--- config.mk ---
export PLATFORM = ihp-sg13g2
export DESIGN_NAME = ram_stream_reader
export DESIGN_NICKNAME = d
export VERILOG_FILES = /design/src/rtl/ram_stream_reader.sv
export SDC_FILE = /design/constraint.sdc
export NUM_CORES = 1
export LEC_CHECK = 0
export BUFFER_PORTS_ARGS = -buffer_cell sg13g2_buf_2
export CAP_MARGIN = 0
export CORE_AREA = 20 20 90 93
export DETAILED_ROUTE_END_ITERATION = 6
export DIE_AREA = 0 0 110 113
export PLACE_DENSITY = 0.56
export SYNTH_ARGS = -nofsm -noshare
export SYNTH_HDL_FRONTEND = slang
export SYNTH_SLANG_ARGS = --single-unit
--- constraint.sdc ---
create_clock -name clk_i -period 1.4 [get_ports clk_i]
set_input_delay 0 -clock clk_i [delete_from_list [all_inputs] [get_ports clk_i]]
set_output_delay 0 -clock clk_i [all_outputs]
set_load 0.03 [all_outputs]
--- src/rtl/ram_stream_reader.sv ---
// ram_stream_reader: read-side master for the simple dual-port RAM (port B).
// A start command sweeps base..base+len-1 with wrap-around. The block absorbs
// the RAM's one-cycle read latency and presents the words as a valid/ready
// stream through a two-entry output buffer (head register + skid register).
module ram_stream_reader #(
  parameter int ADDR_W = 2,
  parameter int DATA_W = 1
) (
  input  logic              clk_i,
  input  logic              rst_i,
  input  logic              start_i,
  input  logic [ADDR_W-1:0] base_addr_i,
  input  logic [ADDR_W:0]   len_i,
  output logic [ADDR_W-1:0] addr_b_o,
  input  logic [DATA_W-1:0] data_b_i,
  output logic              m_valid_o,
  output logic [DATA_W-1:0] m_data_o,
  output logic              m_last_o,
  input  logic              m_ready_i,
  output logic              busy_o,
  output logic              done_o
);

  localparam logic [1:0] S_IDLE  = 2'd0;
  localparam logic [1:0] S_READ  = 2'd1;
  localparam logic [1:0] S_DRAIN = 2'd2;
  localparam logic [1:0] S_DONE  = 2'd3;

  logic [1:0]        r_state;
  logic [ADDR_W-1:0] r_addr;
  logic [ADDR_W:0]   r_issue_cnt;
  logic              r_inflight;
  logic              r_inflight_last;
  logic              r_busy;
  logic              r_done;

  // Output buffer: head entry drives the stream, skid entry holds the second word.
  logic              r_h_valid;
  logic [DATA_W-1:0] r_h_data;
  logic              r_h_last;
  logic              r_s_valid;
  logic [DATA_W-1:0] r_s_data;
  logic              r_s_last;

  logic              w_pop;
  logic              w_push;
  logic [2:0]        w_occ_after;
  logic              w_issue;
  logic              w_issue_last;

  // Occupancy after this edge (pop + capture) decides whether another address may go out;
  // this bounds buffer plus in-flight words to two, so nothing is ever dropped.
  always_comb begin
    w_pop        = r_h_valid & m_ready_i;
    w_push       = r_inflight;
    w_occ_after  = {2'b00, r_h_valid} + {2'b00, r_s_valid}
                 - {2'b00, w_pop} + {2'b00, w_push};
    w_issue      = 1'b0;
    w_issue_last = 1'b0;
    if (r_state == S_READ) begin
      w_issue      = (w_occ_after < 3'd2);
      w_issue_last = w_issue && (r_issue_cnt == {{ADDR_W{1'b0}}, 1'b1});
    end else begin
      w_issue      = 1'b0;
      w_issue_last = 1'b0;
    end
  end

  // Command FSM: accepts start in IDLE, walks the address, reports completion.
  always_ff @(posedge clk_i or posedge rst_i) begin
    if (rst_i) begin
      r_state     <= S_IDLE;
      r_addr      <= {ADDR_W{1'b0}};
      r_issue_cnt <= {(ADDR_W+1){1'b0}};
      r_busy      <= 1'b0;
      r_done      <= 1'b0;
    end else begin
      case (r_state)
        S_IDLE: begin
          r_done <= 1'b0;
          if (start_i) begin
            if (len_i != {(ADDR_W+1){1'b0}}) begin
              r_state     <= S_READ;
              r_addr      <= base_addr_i;
              r_issue_cnt <= len_i;
              r_busy      <= 1'b1;
            end else begin
              // Empty command: completion is reported at once, busy covers that cycle.
              r_state <= S_DONE;
              r_busy  <= 1'b1;
              r_done  <= 1'b1;
            end
          end else begin
            r_busy <= 1'b0;
          end
        end
        S_READ: begin
          if (w_issue) begin
            r_addr      <= r_addr + ADDR_W'(1);
            r_issue_cnt <= r_issue_cnt - {{ADDR_W{1'b0}}, 1'b1};
            if (w_issue_last) begin
              r_state <= S_DRAIN;
            end else begin
              r_state <= S_READ;
            end
          end else begin
            r_state <= S_READ;
          end
        end
        S_DRAIN: begin
          if (w_occ_after == 3'd0) begin
            r_state <= S_DONE;
            r_busy  <= 1'b0;
            r_done  <= 1'b1;
          end else begin
            r_state <= S_DRAIN;
          end
        end
        S_DONE: begin
          r_state <= S_IDLE;
          r_busy  <= 1'b0;
          r_done  <= 1'b0;
        end
        default: begin
          r_state <= S_IDLE;
          r_busy  <= 1'b0;
          r_done  <= 1'b0;
        end
      endcase
    end
  end

  // In-flight tracker: an issued address returns its word exactly one edge later.
  always_ff @(posedge clk_i or posedge rst_i) begin
    if (rst_i) begin
      r_inflight      <= 1'b0;
      r_inflight_last <= 1'b0;
    end else begin
      r_inflight      <= w_issue;
      r_inflight_last <= w_issue_last;
    end
  end

  // Output buffer: pop from head, shift skid forward, capture returning word into the first free slot.
  always_ff @(posedge clk_i or posedge rst_i) begin
    if (rst_i) begin
      r_h_valid <= 1'b0;
      r_h_data  <= {DATA_W{1'b0}};
      r_h_last  <= 1'b0;
      r_s_valid <= 1'b0;
      r_s_data  <= {DATA_W{1'b0}};
      r_s_last  <= 1'b0;
    end else begin
      if (w_pop) begin
        if (r_s_valid) begin
          r_h_valid <= 1'b1;
          r_h_data  <= r_s_data;
          r_h_last  <= r_s_last;
          r_s_valid <= w_push;
          if (w_push) begin
            r_s_data <= data_b_i;
            r_s_last <= r_inflight_last;
          end else begin
            r_s_last <= 1'b0;
          end
        end else begin
          r_h_valid <= w_push;
          if (w_push) begin
            r_h_data <= data_b_i;
            r_h_last <= r_inflight_last;
          end else begin
            r_h_last <= 1'b0;
          end
          r_s_valid <= 1'b0;
        end
      end else begin
        if (r_h_valid) begin
          // Head is stalled and must stay stable; a returning word goes to the skid slot.
          if (w_push) begin
            r_s_valid <= 1'b1;
            r_s_data  <= data_b_i;
            r_s_last  <= r_inflight_last;
          end else begin
            r_s_valid <= r_s_valid;
          end
        end else begin
          if (w_push) begin
            r_h_valid <= 1'b1;
            r_h_data  <= data_b_i;
            r_h_last  <= r_inflight_last;
          end else begin
            r_h_valid <= 1'b0;
          end
        end
      end
    end
  end

  assign addr_b_o  = r_addr;
  assign m_valid_o = r_h_valid;
  assign m_data_o  = r_h_data;
  assign m_last_o  = r_h_last;
  assign busy_o    = r_busy;
  assign done_o    = r_done;

endmodule

Word level (Yosys, flattened, before mapping) --
Index checks and enable logic that the tools add are counted.
Word-level totals: bits in registers 17, latch bits 0, bits in writable memories 0, memory bits (read-only) 0, output and inout bits 7, memories kept 0
Cells by class: $add $sub $neg 5, $mul 0, div/mod/pow operators 0, order comparisons 1, equality and inequality tests 10, shifts and indexed selects 0, muxes and demuxes 47, bitwise gates (word level) 1, reduce and logical (&&, ||, !) cells 14
Operators by type and width (count):
- $mux W1 | 32
- $mux W2 | 7
- $ne A2 B2 Y1 const B | 5
- $mux W3 | 3
- $pmux W2 S4 | 1
- $reduce_and A2 Y1 | 4
- $pmux W1 S3 | 2
- $pmux W3 S2 | 1
- $reduce_bool A2 Y1 | 3
- $reduce_bool A3 Y1 | 2
- $eq A2 B2 Y1 const B | 2
- $pmux W2 S2 | 1
- $reduce_and A4 Y1 | 1
- $add A3 B1 Y3 | 1
- $eq A3 B1 Y1 const B | 1
- $logic_not A3 Y1 | 1
- $lt A3 B2 Y1 const B | 1
- $reduce_and A3 Y1 | 1
- $sub A2 B1 Y3 | 1
- $sub A3 B1 Y3 const B | 1
- $add A1 B1 Y2 | 1
- $add A2 B1 Y2 const B | 1
- $eq A2 B1 Y1 const B | 1
- $logic_not A2 Y1 | 1
- 3 further kinds | 3

Logic depth before layout (Yosys ltp) --
Gate-level depths: netlist of run 1.
depth after elaboration 9, depth in mapped cells 6

Worst setup path before layout of run 1 --
OpenSTA, ideal clock, no wires.
path type register -> register, start register r_h_valid, in the netlist m_valid_o, end register r_issue_cnt[0], library setup time 139 ps, arrival 972 ps, data required time 1261 ps, setup slack 289 ps, cell stages (with the launch flop) 6, path buffers 0, period minus slack after synthesis 1111 ps, cell sequence dfrbpq_1 > nor2b_2 > o21ai_1 > nand2_1 > mux2_1 > a221oi_1
On the way: word-level cells in the longest chain between the ends 7, elaborated cells between the ends (all ways) 8
RTL lines:
- from (decl) | line 38 | logic r_h_valid;
- from (signal assigned) | line 167 | r_h_valid <= w_push;
- $add A1 B1 Y2 or $and A1 B1 Y1 (tied branches) | line 56, 54
- $sub A2 B1 Y3 (*) | line 57 | - {2'b00, w_pop} + {2'b00, w_push};
- $add A3 B1 Y3 (*) | line 57
- $lt A3 B2 Y1 (*) | line 61 | w_issue = (w_occ_after < 3'd2);
- $mux W1 (*) | line 60 | if (r_state == S_READ) begin
- $ne A2 B2 Y1 (no source line) (*)
- $reduce_and A4 Y1 (no source line) (*)
- to (signal assigned) | line 74 | r_issue_cnt <= {(ADDR_W+1){1'b0}};
- to (signal assigned) | line 85 | r_issue_cnt <= len_i;
- to (signal assigned) | line 100 | r_issue_cnt <= r_issue_cnt - {{ADDR_W{1'b0}}, 1'b1};
- to (decl) | line 31 | logic [ADDR_W:0] r_issue_cnt;
Every way passes the cells marked *; elsewhere a longest branch is shown, timed or not. A chain may end at the register's enable or synchronous reset.

Final worst setup path of run 1 --
start register r_h_valid, in the netlist m_valid_o, end register r_addr[1], in the netlist addr_b_o[1]
On the way: word-level cells in the longest chain between the ends 7, elaborated cells between the ends (all ways) 8
RTL lines:
- $add A1 B1 Y2 or $and A1 B1 Y1 (tied branches) | line 56, 54
- $sub A2 B1 Y3 (*) | line 57
- $add A3 B1 Y3 (*) | line 57
- $lt A3 B2 Y1 (*) | line 61
- $mux W1 (*) | line 60
- $ne A2 B2 Y1 (no source line) (*)
- $reduce_and A4 Y1 (no source line) (*)
- to (signal assigned) | line 73 | r_addr <= {ADDR_W{1'b0}};
- to (signal assigned) | line 84 | r_addr <= base_addr_i;
- to (signal assigned) | line 99 | r_addr <= r_addr + ADDR_W'(1);
- to (decl) | line 30 | logic [ADDR_W-1:0] r_addr;
Marked as above.

==> summary.md, run 1 <==
| Metric | Value |
|---|---|
| Status | `finished clean` |
| Final period util | `86.1%` |
| PostCTS Resize Cnt | `0` |
| Initial antenna violation count | `0` |
| Worst ir drop on vdd | `3130 uV` |
| Worst EP arrival | `1.26 ns` |
| Max Root-Sink Buffers | `2` |
| Slowest-stage cell, CP | `o21ai_1` |
| CP endpoint kind | `flip-flop` |
| Die Height | `113 um` |
| Hold WC Path Type | `in2reg` |
| First-pass GRT wire length | `5060 um` |
| Max_cap viols | `0` |
| Post-Syn Area per Cell | `15.4 um2` |
| Largest net degree at the start of global routing | `9` |
| Clock latency on the worst-skew pair | `0.19 ns` |
| H-tree levels | `2` |
| Setup TNS | `0 ns` |
| Slew HR | `87.7%` |
| Gr ovfl total | `0` |
| Pwr Density | `1100 nW/um2` |
| FMAX | `830 MHz` |
| Tmin final | `1.21 ns` |
| Worst slew pin tran | `0.307 ns` |
| Via-per-instance ratio | `6.07` |
| Metal2 usage | `9.77%` |
| Buf+Inv Stages, Crit Path | `0` |
| Delay of the slowest critical-path stage | `0.26 ns` |
| Antenna diodes | `0` |
| Metal3 global-route usage | `6.01%` |
| FP Rows | `18` |
| Routability congestion estimate | `0.505` |
| Tap cells | `0` |
| Core ar. | `4740 um2` |
| # nets final | `146` |
| Cell variety after synth | `23` |
| PortBufs | `16` |
| Share of post-route cells with drive strength above 1 | `17.5%` |
| Netlist Area Pre-Place | `1660 um2` |
| Die width | `110 um` |
| Hold Vio Cnt, Final | `0` |
| CTS clk-pin slew, worst paths | `0.04 ns` |
| Pins over their fanout limit | `0` |
| CP Cell Sequence | `nor2b_2 -> o21ai_1 -> nand3_1 -> a22oi_1 -> nand3_1` |
| Syn_nets | `118` |
| Vias in the first global route | `838` |
| Syn-to-layout area delta | `16.4%` |
| RSZ-0062 raised after global routing | `no` |
| Wirelength, routed | `3100 um` |
| Clock sink total | `17` |
| Kind of cell adding the most delay to the critical path | `simple AND/OR/NAND/NOR gates` |
| Data required, critical path | `1.46 ns` |
| DRT iter0 DRCs | `43` |
| CP max FO | `8` |
| Metal4 global-route usage | `0%` |
| Fin Clk Skew | `0.00517 ns` |
| Vias | `831` |
| CTS tree | `done` |
| Startpoint types | `flip-flop` |
| Fin. max-slew vios | `0` |
| Static Leak | `178 nW` |
| Yosys reg bits | `17` |
| Tot Pwr | `0.00213 W` |
| Post-DRT Antenna Nets | `0` |
| DIE AREA | `12400 um2` |
| I/O pin cnt | `17` |
| CTS root buffer | `buf_4` |
| Crit path kind | `reg2reg` |
| Warnings from Yosys | `1` |
| DRC | `0` |
| Endpoints failing setup | `0` |
| WL/cell | `22.6 um` |
| Initial core utilization | `35.1%` |
| DP HPWL | `2380 um` |
| Total Routing Usage GR | `3.81%` |
| CTS buffer count | `5` |
| Most common cell on crit path | `nand3_1` |
| Synth Instances | `108` |
| DRT Pass-1 Iters | `4` |
| Dominant synthesized flop cell | `dfrbpq_1` |
| Register area share after synthesis | `50.1%` |
| Busiest grt layer | `Metal2` |
[cell type report]
class,count,area [um2]
timing repair buffer,23,205
sequential,17,833
clock buffer,5,72.6
clock inverter,3,16.3
inverter,12,65.3
fill,322,2800
multi-input combinational,77,744
[cell usage in the layout, fill, tap and decap left out, types with 3 or more instances in the layout]
master    instances
nor2b_1           3
buf_1             6
nor2_1           12
buf_2            16
a221oi_1          3
buf_4             5
o21ai_1          13
inv_1            15
a22oi_1           3
nand4_1           4
nor3_1            6
a21oi_1           4
mux2_1            3
nand3_1           7
nand2_1           8
dfrbpq_1         17
[flip-flops by register name, indices dropped and copies added (netlist names)]
name             count
addr_b_o             2
busy_o               1
done_o               1
m_data_o             1
m_last_o             1
m_valid_o            1
r_inflight           1
r_inflight_last      1
r_issue_cnt          3
r_s_data             1
r_s_last             1
r_s_valid            1
r_state              2
[cells by family (layout without fill, tap and decap cells)]
family,count (synthesis),in the layout,synth area share (%)
buf+inv,14,43,5.23
flops,17,17,50.1
mux,3,3,3.27
simple gates,51,51,27.6
compound gates,23,23,13.8
[per-stage QoR]
step                instances  setup WS, ns  hold slack (ns)  cell area, um2  utilization [%]
floorplan                 108         0.289            0.106            1660                -
global placement          128         0.283            0.184            1830             38.7
detailed placement        128         0.219            0.189            1830             38.7
CTS                       137         0.213          0.00808            1940             40.9
global route              137         0.119          0.00842            1940             40.9
finish                    137         0.195           0.0199            1940             40.9
[path summary, 6_finish.rpt]
kind / startpoint / end / slack [ns] / depth (start not counted)
worst min register to register: done_o$_DFFE_PP0P_ / done_o$_DFFE_PP0P_ / 0.30 / 2
worst min-delay path: data_b_i / r_s_data$_DFFE_PP0P_ / 0.02 / 2
max in group asynchronous: rst_i / r_issue_cnt[2]$_DFFE_PP0P_ / 1.03 / 3
min in group asynchronous: rst_i / r_s_last$_DFFE_PP0P_ / 0.06 / 2
worst max-delay path: m_valid_o$_DFF_PP0_ / addr_b_o[1]$_DFFE_PP0P_ / 0.19 / 5
worst max register to register: m_valid_o$_DFF_PP0_ / addr_b_o[1]$_DFFE_PP0P_ / 0.19 / 5
[what timing repair did]
action | 4_1_cts | 5_1_grt
setup buffers | 0 | 0
endpoints found under the hold margin | 1 | 0
hold buffers | 1 | 0
[where the power goes]
part	internal [W]	total (W)	switching, W
clock network	0.000138	0.000260	0.000122
logic	0.000320	0.000768	0.000447
registers	0.000972	0.00110	0.000126
total	0.00143	0.00213	0.000695
[synth_stat cells (all sizes together), types with 3 or more instances]
cell / n / area [um2]
nand4: 4 / 43.5
nor3: 7 / 70.8
nand2: 8 / 58.1
nand3: 7 / 63.5
nor2: 13 / 98.0
a21oi: 4 / 36.3
inv: 12 / 65.3
dfrbpq: 17 / 833
mux2: 3 / 54.4
a221oi: 3 / 43.5
o21ai: 13 / 118
nor2b: 4 / 39.9
a22oi: 3 / 32.5
[routing by layer]
layer / wire [um] / vias to the layer above
Metal5: 0 / -
Metal4: 76 / 0
Metal3: 1460 / 7
Metal2: 1560 / 378
Metal1: - / 446
(Power assumes the default switching activity.)
==> inputs of run 2 (changes only) <==
Settings changed: ABC_AREA from default to 1, CORE_AREA 20 20 90 93 to 20 20 91 94, DIE_AREA 0 0 110 113 to 0 0 111 114, PLACE_DENSITY 0.56 to 0.55.
==> run 2 against run 1 <==
  * Die area rose by 1.8%
  * Synthesized cell count rose by 13%
  * Worst setup slack improved by 0.27 ns
  * Clock skew barely moved
  * Critical path depth rose by 2
  * Clock power rose by 2%
  * First-iteration DRC count fell by 9.3%
  * Final cell count rose by 8.8%
  * Sequential cell count did not move
  * Wire length fell by 8.8%
  * Critical path type unchanged
  * Critical endpoint is now r_issue_cnt[2]$_DFFE_PP0P_
  * Largest cell class unchanged
==> summary.md, run 2 <==
| Metric | Value |
|---|---|
| Syn_nets | `132 (+12%)` |
| Fill cells | `303 (-5.9%)` |
| Metal3 wire len | `1310 um (-11%)` |
| Worst slew pin tran | `0.301 ns (-0.00628 ns)` |
| RSZ-0062 raised after global routing | `no` |
| Most instantiated library cell after synthesis | `nand2_1` |
| Vias in the first global route | `813 (-3.0%)` |
| # nets final | `158 (+8.2%)` |
| Static Leak | `189 nW (+5.9%)` |
| Metal4 wire length | `8 um (-89%)` |
| Register area share after synthesis | `49.9% (-0.11 points)` |
| First-pass GRT wire length | `4700 um (-7.1%)` |
| Clock sink total | `17 (unchanged)` |
| Slowest-stage cell, CP | `dfrbpq_1` |
| Largest net degree at the start of global routing | `9 (unchanged)` |
| Fin Clk Skew | `0.00525 ns (+0.0000747 ns)` |
| Sw frac | `33.6% (+0.92 points)` |
| FP Rows | `18 (unchanged)` |
| Placed Instance Area | `1830 um2 (+0.20%)` |
| Dominant synthesized flop cell | `dfrbpq_1` |
| Commonest non-fill, non-tap cells in the layout | `nand2_1, inv_1, dfrbpq_1` |
| Yosys reg bits | `17 (unchanged)` |
| DIE AREA | `12700 um2 (+1.8%)` |
| Tap cells | `0 (unchanged)` |
| Design area | `1920 um2 (-0.66%)` |
| Hold Vio Cnt, Final | `0 (unchanged)` |
| Hold_buf cts | `0 (-1)` |
| Multi-input logic area | `719 um2 (-3.4%)` |
| Max Root-Sink Buffers | `2 (unchanged)` |
| Top cells by area, synth | `dfrbpq_1, nand2_1, o21ai_1, inv_1, nand3_1` |
| Antenna diodes | `0 (unchanged)` |
| Netlist Area Pre-Place | `1670 um2 (+0.22%)` |
| Worst EP arrival | `1.01 ns (-0.25 ns)` |
| Cell Int Power | `0.00142 W (-0.69%)` |
| Endpoints failing setup | `0 (unchanged)` |
| DRC | `0 (unchanged)` |
| Final period util | `66.7% (-19 points)` |
| Final core occ | `40.1% (-0.82 points)` |
| Most common cell after layout, fill and taps aside | `nand2_1` |
| CP max FO | `6 (-2)` |
| Clock latency on the worst-skew pair | `0.19 ns (about the same)` |
| Fin. max-slew vios | `0 (unchanged)` |
| Area leader, netlist | `dfrbpq_1` |
| DP HPWL | `2200 um (-7.7%)` |
| Max_cap viols | `0 (unchanged)` |
| Wl on Metal2 | `1510 um (-3.0%)` |
| CTS buffer count | `5 (unchanged)` |
| Tot Pwr | `0.00214 W (+0.68%)` |
| Largest register FFs | `3 (unchanged)` |
| Most common cell on crit path | `nand2_1` |
| Post-Syn Area per Cell | `13.7 um2 (-11%)` |
| Top sig layer | `Metal4` |
| DRT iter0 DRCs | `39 (-9.3%)` |
| Vias | `776 (-6.6%)` |
| CP Cell Sequence | `nand2_2 -> buf_1 -> inv_1 -> nand3_1 -> nand2_1 -> nand2_1 -> nand2_1` |
| CTS root buffer | `buf_4` |
| Data required, critical path | `1.48 ns (+0.02 ns)` |
| Slew HR | `88.0% (+0.25 points)` |
| Setup TNS | `0 ns (unchanged)` |
| Cell variety after synth | `15 (-35%)` |
| Most instantiated cells after synthesis | `nand2_1, inv_1, dfrbpq_1` |
| Worst ir drop on vdd | `25500 uV (+720%)` |
| Clk pwr share | `12.3% (about the same)` |
| Synth Instances | `122 (+13%)` |
| Hold WC Path Type | `in2reg` |
| Pins over their fanout limit | `0 (unchanged)` |
| Share of the synthesized area in the top cell type | `49.9% (-0.11 points)` |
| PostCTS Resize Cnt | `0 (unchanged)` |
| Pwr Density | `1110 nW/um2 (+1.3%)` |
| Initial antenna violation count | `0 (unchanged)` |
| Initial core utilization | `34.7% (-0.40 points)` |
| Net Switching | `0.000719 W (+3.5%)` |
| Syn-to-layout area delta | `15.3%` |
| H-tree levels | `2 (unchanged)` |
| Via-per-instance ratio | `5.21 (-14%)` |
| Worst r2r src | `r_state[0]$_DFFE_PP0P_` |
| CTS tree | `done` |
| Core ar. | `4800 um2 (+1.4%)` |
| Share of post-route cells with drive strength above 1 | `18.8% (+1.3 points)` |
| CTS clk-pin slew, worst paths | `0.04 ns (about the same)` |
| WL/cell | `19.0 um (-16%)` |
| Warnings from Yosys | `1 (unchanged)` |
| CP endpoint kind | `flip-flop` |
| FMAX | `1070 MHz (+29%)` |
| Flop pwr share | `51.5% (-0.2 points)` |
| Die Height | `114 um (+0.88%)` |
| Status | `finished clean` |
| Tmin final | `0.934 ns (-0.271 ns)` |
| Routability congestion estimate | `0.484 (-4.1%)` |
| Post-DRT Antenna Nets | `0 (unchanged)` |
| Reg area | `833 um2 (unchanged)` |
| Die width | `111 um (+0.91%)` |
| Worst Setup SP | `r_state[0]$_DFFE_PP0P_` |
| Largest Register | `r_issue_cnt` |
| Postcts setup bufs | `0 (unchanged)` |
| Wirelength, routed | `2830 um (-8.8%)` |
| Gate power share | `36.2% (about the same)` |
| Crit path kind | `reg2reg` |
| DRT Pass-1 Iters | `3 (-1)` |
| PortBufs | `16 (unchanged)` |
| Gr ovfl total | `0 (unchanged)` |
| Buf+Inv Stages, Crit Path | `2 (+2)` |
| Startpoint types | `flip-flop` |
| Kind of cell adding the most delay to the critical path | `simple AND/OR/NAND/NOR gates` |
| HP Start | `data_b_i` |
| I/O pin cnt | `17 (unchanged)` |
| Total Routing Usage GR | `3.53% (-0.27 points)` |
| Delay of the slowest critical-path stage | `0.24 ns (-0.02 ns)` |
==> run 2: cell count changes after synthesis, moves of 2 or more <==
cell      change
a221oi_1      -3
a22oi_1       -3
and2_1        -2
inv_1         +6
mux2_1        -2
nand2_1      +26
nand2_2       +4
nand2b_1      +4
nand3b_1      -2
nand4_1       -4
nor2_1        -2
nor2b_1       -3
nor3_1        -3
==> run 2: worst paths after layout <==
path,to,slack (ns),cells past startpoint
setup / recovery,r_issue_cnt[2]$_DFFE_PP0P_,0.47,7
hold / removal,r_s_data$_DFFE_PP0P_,0.02,2
setup reg to reg,r_issue_cnt[2]$_DFFE_PP0P_,0.47,7
hold reg to reg,m_last_o$_DFFE_PP0P_,0.29,2
max in group asynchronous,r_s_valid$_DFFE_PP0P_,0.98,3
min in group asynchronous,r_s_data$_DFFE_PP0P_,0.13,2
==> run 2: cell type report <==
cell class | instances | area share, %
inverters | 20 | 6.04
multi-input cells | 85 | 37.4
clock inverters | 3 | 0.849
repair buffers | 19 | 8.68
flip-flops and latches | 17 | 43.3
clock buffers | 5 | 3.77
==> run 2: cell families after synthesis <==
group | count (synthesis) | synth area share [%]
DFF | 17 | 49.9
buffers and inverters | 20 | 6.96
AOI/OAI and AO/OA | 17 | 9.25
and+or+nand+nor | 66 | 31.9
muxes | 1 | 1.09
xor gates and xnor gates | 1 | 0.871
==> run 2: metrics by stage <==
step	hold WS, ns	instances	setup WS [ns]
2_1_floorplan	0.117	122	0.531
3_3_place_gp	0.211	141	0.463
3_5_place_dp	0.213	141	0.457
4_1_cts	0.0158	149	0.459
5_1_grt	0.0152	149	0.347
6_report	0.0176	149	0.466
==> run 2: power by group through the flow <==
stage / clock (W) / combinational [W] / sequential, W
floorplan: 0 / 0.000510 / 0.00116
global placement: 0 / 0.000779 / 0.00111
detailed placement: 0 / 0.000784 / 0.00111
CTS: 0.000272 / 0.000785 / 0.00110
global route: 0.000294 / 0.000890 / 0.00112
finish: 0.000264 / 0.000774 / 0.00110
==> run 2: metal layers <==
metal | vias to the layer above | track usage (%)
Metal5 | - | 0
Metal2 | 328 | 9.16
Metal1 | 444 | -
Metal3 | 4 | 5.51
Metal4 | 0 | 0
